[src/rtl/traffic_phase_sequencer.sv]
// Timed phase source: walks NS_GREEN -> NS_AMBER -> EW_GREEN -> EW_AMBER on prescaled ticks,
// with a latched pedestrian request allowed to cut a green short after its minimum dwell.
module traffic_phase_sequencer #(
  parameter int unsigned TICK_DIV    = 1000,
  parameter int unsigned T_GREEN     = 20,
  parameter int unsigned T_AMBER     = 3,
  parameter int unsigned T_MIN_GREEN = 5,
  parameter int unsigned CW          = 16
) (
  input  logic          clk,
  input  logic          rst_n,
  input  logic          en,
  input  logic          ped_req,
  output logic          step_bit,
  output logic [1:0]    phase,
  output logic          amber,
  output logic [CW-1:0] remaining,
  output logic          ped_ack
);

  localparam int unsigned   PW         = (TICK_DIV > 1) ? $clog2(TICK_DIV) : 1;
  localparam logic [PW-1:0] PRESC_LAST = PW'(TICK_DIV - 1);
  localparam logic [CW-1:0] GREEN_T    = CW'(T_GREEN);
  localparam logic [CW-1:0] AMBER_T    = CW'(T_AMBER);
  localparam logic [CW-1:0] MIN_GREEN  = CW'(T_MIN_GREEN);

  typedef enum logic [1:0] {
    NS_GREEN = 2'd0,
    NS_AMBER = 2'd1,
    EW_GREEN = 2'd2,
    EW_AMBER = 2'd3
  } phase_t;

  phase_t        state;
  phase_t        next_state;
  logic [PW-1:0] presc;
  logic          ped_pending;
  logic          tick;
  logic          in_green;
  logic          early_out;
  logic          advance;

  // Elapsed green ticks are T_GREEN - remaining; remaining never exceeds T_GREEN in green.
  always_comb begin
    tick       = en && (presc == PRESC_LAST);
    in_green   = ~state[0];
    early_out  = in_green && ped_pending && ((GREEN_T - remaining) >= MIN_GREEN);
    advance    = tick && ((remaining == CW'(1)) || early_out);
    next_state = phase_t'(state + 2'd1);
  end

  always_ff @(posedge clk or negedge rst_n) begin
    if (!rst_n) begin
      state       <= NS_GREEN;
      step_bit    <= 1'b0;
      amber       <= 1'b0;
      remaining   <= GREEN_T;
      presc       <= '0;
      ped_pending <= 1'b0;
      ped_ack     <= 1'b0;
    end else begin
      if (en) presc <= (presc == PRESC_LAST) ? '0 : presc + PW'(1);
      // A green ending with a request pending consumes it; a same-cycle request re-arms it.
      ped_ack     <= advance && in_green && ped_pending;
      ped_pending <= ped_req || (ped_pending && !(advance && in_green));
      if (advance) begin
        state     <= next_state;
        step_bit  <= next_state[0];
        amber     <= next_state[0];
        remaining <= next_state[0] ? AMBER_T : GREEN_T;
      end else if (tick) begin
        remaining <= remaining - CW'(1);
      end
    end
  end

  assign phase = state;

endmodule

[config.mk]
export PLATFORM = asap7
export DESIGN_NAME = traffic_phase_sequencer
export DESIGN_NICKNAME = d
export VERILOG_FILES = /design/src/rtl/traffic_phase_sequencer.sv
export SDC_FILE = /design/constraint.sdc
export NUM_CORES = 1
export LEC_CHECK = 0
export ABC_AREA = 1
export BUFFER_PORTS_ARGS = -buffer_cell BUFx2_ASAP7_75t_R
export CORE_MARGIN = 2.5
export CORE_UTILIZATION = 45
export CORNER = TC
export DETAILED_ROUTE_END_ITERATION = 12
export GPL_TIMING_DRIVEN = 0
export HOLD_SLACK_MARGIN = 10.0
export PLACE_DENSITY = 0.68
export SKIP_LAST_GASP = 1
export SYNTH_ARGS = -nofsm -noshare
export SYNTH_HDL_FRONTEND = slang
export SYNTH_SLANG_ARGS = --single-unit
[constraint.sdc]
# times in ps, capacitances in fF
create_clock -name clk -period 325 [get_ports clk]
set_input_delay 16.25 -clock clk [delete_from_list [all_inputs] [get_ports clk]]
set_output_delay 16.25 -clock clk [all_outputs]
set_load 10 [all_outputs]
# == Yosys cells after proc, flatten, opt, wreduce, memory -nomap -nowiden ==
# Cells that the tools add are included.
# word_totals
register_bits,31
inputBits,4
wordCells,29
# classes
n_addsub,4
order_cmp,1
eq_ne,2
mux,4
bitwise_logic,1
reduce_logical,11
# ops
cell,n
two-way mux 16 bit,2
== test 16 x 1 -> 1 bit (second input constant),1
greater-or-equal comparator 16 x 3 -> 1 bit (second input constant),1
subtractor 16 x 1 -> 16 bit (second input constant),1
subtractor 5 x 16 -> 16 bit (first input constant),1
adder 10 x 1 -> 10 bit (second input constant),1
== test 10 bit (second input constant),1
two-way mux 10 bit,1
logical AND 1 bit,7
two-way mux 5 bit,1
adder 2 x 1 -> 2 bit (second input constant),1
logical OR 1 bit,2
nonzero test 2 bit,1
logical NOT 1 bit,1
NOT 1 bit,1

# == Logic depth before layout (Yosys ltp) ==
# depth
ltp_word,9
depth_mapped,13
ltp_nobuf,12

# == Least setup slack after synthesis ==
# OpenSTA, ideal clock, no wires.
# synth_timing
path_type,register to register
from,reg remaining[3]
to,reg remaining[2]
setup_ps,24.6
arrival_ps,339.9
t_required_ps,300.4
path_slack_ps,-39.6
path_stages_with_launch,12
n_path_buf,0
period_less_slack_ps,364.6
cell_sequence,DFFASRHQNx1 > INVx3 > OAI21x1 > INVx4 > NOR2x1 > XOR2x1 > OAI21x1 > NOR3x1 > OAI21x1 > NAND2x2 > NAND2x2 > NAND2x2
# synth_via
elab_chain_len,6
word_cells_on_any_way,8
# synth_rtl
element,line,rtl
from (decl),17,"output logic [CW-1:0] remaining,"
from (signal assigned),70,remaining <= next_state[0] ? AMBER_T : GREEN_T;
from (signal assigned),72,remaining <= remaining - CW'(1);
subtractor 5 x 16 -> 16 bit,47,early_out = in_green && ped_pending && ((GREEN_T - remaining) >= MIN_GREEN);
greater-or-equal comparator 16 x 3 -> 1 bit,47,
logical AND 1 bit,47,
logical OR 1 bit (*),48,advance = tick && ((remaining == CW'(1)) || early_out);
logical AND 1 bit (*),48,
two-way mux 16 bit / nonzero test 2 bit (equally long branches),n/a,
# Every way passes the cells marked *; elsewhere a longest branch is shown, timed or not.
# A chain may end at the register's enable or synchronous reset.

# == Final worst setup path ==
# layout_timing
from,reg remaining[2]
to,reg remaining[4]
# layout_via
elab_chain_len,6
word_cells_on_any_way,10
# layout_rtl
element,line
subtractor 5 x 16 -> 16 bit,47
greater-or-equal comparator 16 x 3 -> 1 bit,47
logical AND 1 bit,47
logical OR 1 bit,48
logical AND 1 bit,48
two-way mux 16 bit / nonzero test 2 bit (equally long branches),n/a
# Several ways; a longest one is shown, not always the timed one. The select of a mux whose other input is x is not followed.

==> metrics.md <==
| Metric | Value |
|---|---|
| I/O Pins | 25 |
| Die area | 185.8 sq um |
| Fin Hold WS | 13.12 ps |
| R2R Setup Slk | -7 ps |
| Most numerous cell in the Yosys netlist | INVx1 |
| Critical path endpoint category | flop |
| Power, Total | 0.0002600 W |
| Post-synthesis cell count | 249 |
| TritonCTS Buffers | 5 |
| Synth cell types | 30 |
| P&R area growth vs syn | 28.04% |
| Yosys reg bits | 30 |
| Final Instance Area | 42.94 sq um |
| # diodes | 0 |
| Max clock buf depth | 2 |
| Status | finished with violations |
| Post-synth top area share | 0.3391 |
| Mapped Area | 33.53 sq um |
| Synthesized area per cell | 0.1347 sq um |
| Minimum clock period | 332.1 ps |
| Initial Utilization | 0.4666 |
| DRC violations left | 0 |
| Hold Path Cell Cnt | 5 |
| Post-DR wirelength/cell | 1.577 um |
| WS Path Type | flop to flop |
| Maximum number of pins on one net before global-route repair | 29 |
| Max cap viols | 0 |
| Crit path max-delay family | compound AO/OA/AOI/OAI gates |
| Global-route wire length before repair | 1050 um |
| Clk sinks | 30 |
| Final setup fails | 12 |
| Cell chain of the critical path | BUFx6f > AOI21x1 > OAI21x1 > BUFx6f > NAND3x1 > XOR2x2 > NAND2x1 > NOR3x1 > OAI21x1 > BUFx3 > AOI21x1 > OAI21x1 |
| Routed M4 length | 50 um |
| Hold Violations, Final | 0 |
| CTS H-tree lvls | 2 |
| FFs w/ async S/R, synth | 1.000 |
| Post-route insts no fill | 407 |
| Routed via count | 2291 |
| Area leader, netlist | DFFASRHQNx1 |
| Synth Flop Type | DFFASRHQNx1 |
| Gr ovfl total | 0 |
| Worst-path clk slew | 28 ps |
| Routability cong. | 0.5313 |
| Failing checks | negative setup slack |
| Fmax | 3.011 GHz |
| Post-Place Cells | 364 |
| DRT M2 WL | 239 um |
| Core ar. | 71.86 sq um |
| VDD IR max | 2.168 mV |
| Crit share post-route | 1.022 |
| Fin nets | 348 |
| Pwr Density | 6055 nW/um^2 |
| Root Driver | BUFx2 |
| Register area share after synthesis | 0.3391 |
| Final worst slack | -7.144 ps |
| Worst-path fanout max | 7 |
| RSZ-0062 raised after global routing | yes |
| Chip height | 13.63 um |
| Top cells by count, synth | INVx1 (37), DFFASRHQNx1 (30), NAND2x1 (22) |
| Worst-Skew Late Latency | 50 ps |
| Worst r2r path cells | 12 |
| Tot GR Track Use | 0.04419 |
| Crit path DAT | 364 ps |
| Slew HR | 0.6083 |
| Hold/Removal Path Class | input port to flop |
| Leak Pwr | 42.92 nW |
| Setup TNS Final | -47.94 ps |
| Synth top area cells | DFFASRHQNx1 (34%), XOR2x2 (8.6%), AOI21x1 (6.3%), NAND2x1 (5.7%), AND3x1 (5.5%) |
| Pre-Repair DR Iteration Count | 3 |
| Count of pins over their slew limit | 0 |
| Total wire length | 642 um |
| Starting DRT DRC Count | 29 |
| Type of origin of the critical path | flop |
| Post-route ant nets | 0 |
| Clock skew | 4.876 ps |
| WP buf/inv | 3 |
| Worst EP required | 357 ps |
| DP HPWL | 476 um |
| Synth Warn # | 1 |
| Die W | 13.63 um |
| Slowest CP cell | DFFASRHQNx1 |
| Max incr delay on CP | 64 ps |
| Vias in the first global route | 2216 |
| Most used cell, CP | OAI21x1 |
| CTS tree | done |
| M3 Wirelength | 332 um |
| Vias per cell | 5.629 |
| Worst-margin pin slew | 125.4 ps |
| Worst path depth | 12 |
| Placed cell areas | 38.42 sq um |
| Port buffer count | 24 |
| Row count | 31 |
| Share of layout cells above drive strength 1 | 0.4145 |
-- metal layers --
layer  global-route usage  share of wire  up-vias
M3                0.09428           0.52       84
M1                      -              -      933
M6                      0              0        0
M5                0.01082          0.031        0
M7                      0              0        -
M4                0.01409          0.078       16
M2                0.09331           0.37     1258
-- cell families after synthesis --
logic type / after synthesis / synth area share
XOR/XNOR: 22 / 0.1061
buffers and inverters: 51 / 0.08826
flip-flops: 30 / 0.3391
AO/OA/AOI/OAI: 42 / 0.1391
other: 1 / 0.001304
AND/OR/NAND/NOR: 103 / 0.3261
-- worst register-to-register path: cells and delay by family (launching register included) --
| kind | cells | stage delay [ps] |
|---|---|---|
| xor+xnor | 1 | 32 |
| flops | 1 | 64 |
| simple gates | 3 | 64 |
| compound gates | 5 | 80 |
| buf+inv | 3 | 76 |
-- path summary, 6_finish.rpt --
kind                                          start                        to
max in group asynchronous                     rst_n      presc[5]$_DFFE_PN0P_
min in group asynchronous                     rst_n  remaining[4]$_DFFE_PN1P_
min reg2reg                    presc[7]$_DFFE_PN0P_      presc[7]$_DFFE_PN0P_
max reg2reg                remaining[2]$_DFFE_PN1P_  remaining[4]$_DFFE_PN1P_
max                        remaining[2]$_DFFE_PN1P_  remaining[4]$_DFFE_PN1P_
min                                         ped_req     ped_pending$_DFF_PN0_
-- state kept, by name, indices dropped and copies added, names as in the netlist --
register,flops
presc,10
ped_pending,1
ped_ack,1
phase,2
remaining,16
-- cell usage in the layout, fill, tap and decap left out, types with 5 or more instances in the layout --
master,Yosys,layout
TIEHIx1,1,30
NAND2x2,6,10
BUFx3,2,28
NAND3x1,6,5
DFFASRHQNx1,30,30
AND3x1,21,21
XOR2x2,18,18
NOR2x2,11,13
NOR2x1,20,18
NAND2x1,22,18
INVx2,2,5
OAI21x1,14,14
AOI21x1,18,18
AND2x2,9,8
AO21x1,6,6
INVx1,37,34
BUFx2,4,40
-- report_power, final --
| group | total, W | switching (W) | internal (W) |
|---|---|---|---|
| Combinational | 0.0000559 | 0.0000279 | 0.0000280 |
| Sequential | 0.000121 | 0.0000113 | 0.000110 |
| Clock | 0.0000832 | 0.0000369 | 0.0000463 |
| Total | 0.000260 | 0.0000761 | 0.000184 |
-- area by class of cell --
class,count,area [sq um]
multi-input combinational,167,19.70
tie,30,1.312
clock buffer,8,0.8894
buffer,9,1.035
sequential,30,11.37
fill,399,28.93
timing repair buffer,59,4.811
tap,62,1.808
inverter,42,2.012
-- timing repair --
action                                  in CTS  in global routing
gates resized for setup                     13                  1
pin swaps                                    9                  7
cloned                                       1                  0
hold endpoints to repair                    33                  0
setup buffers                               20                  6
hold buffers                                 8                  0
endpoints found under the setup margin      20                 20
-- through the flow --
step	setup WS [ps]	utilization
floorplan	-38.42	-
global placement	-51.91	0.5346
detailed placement	-54.67	0.5346
CTS	-8.769	0.5894
global route	-19.87	0.5975
finish	-7.144	0.5975
No activity file was read; power rests on OpenSTA's default activity.
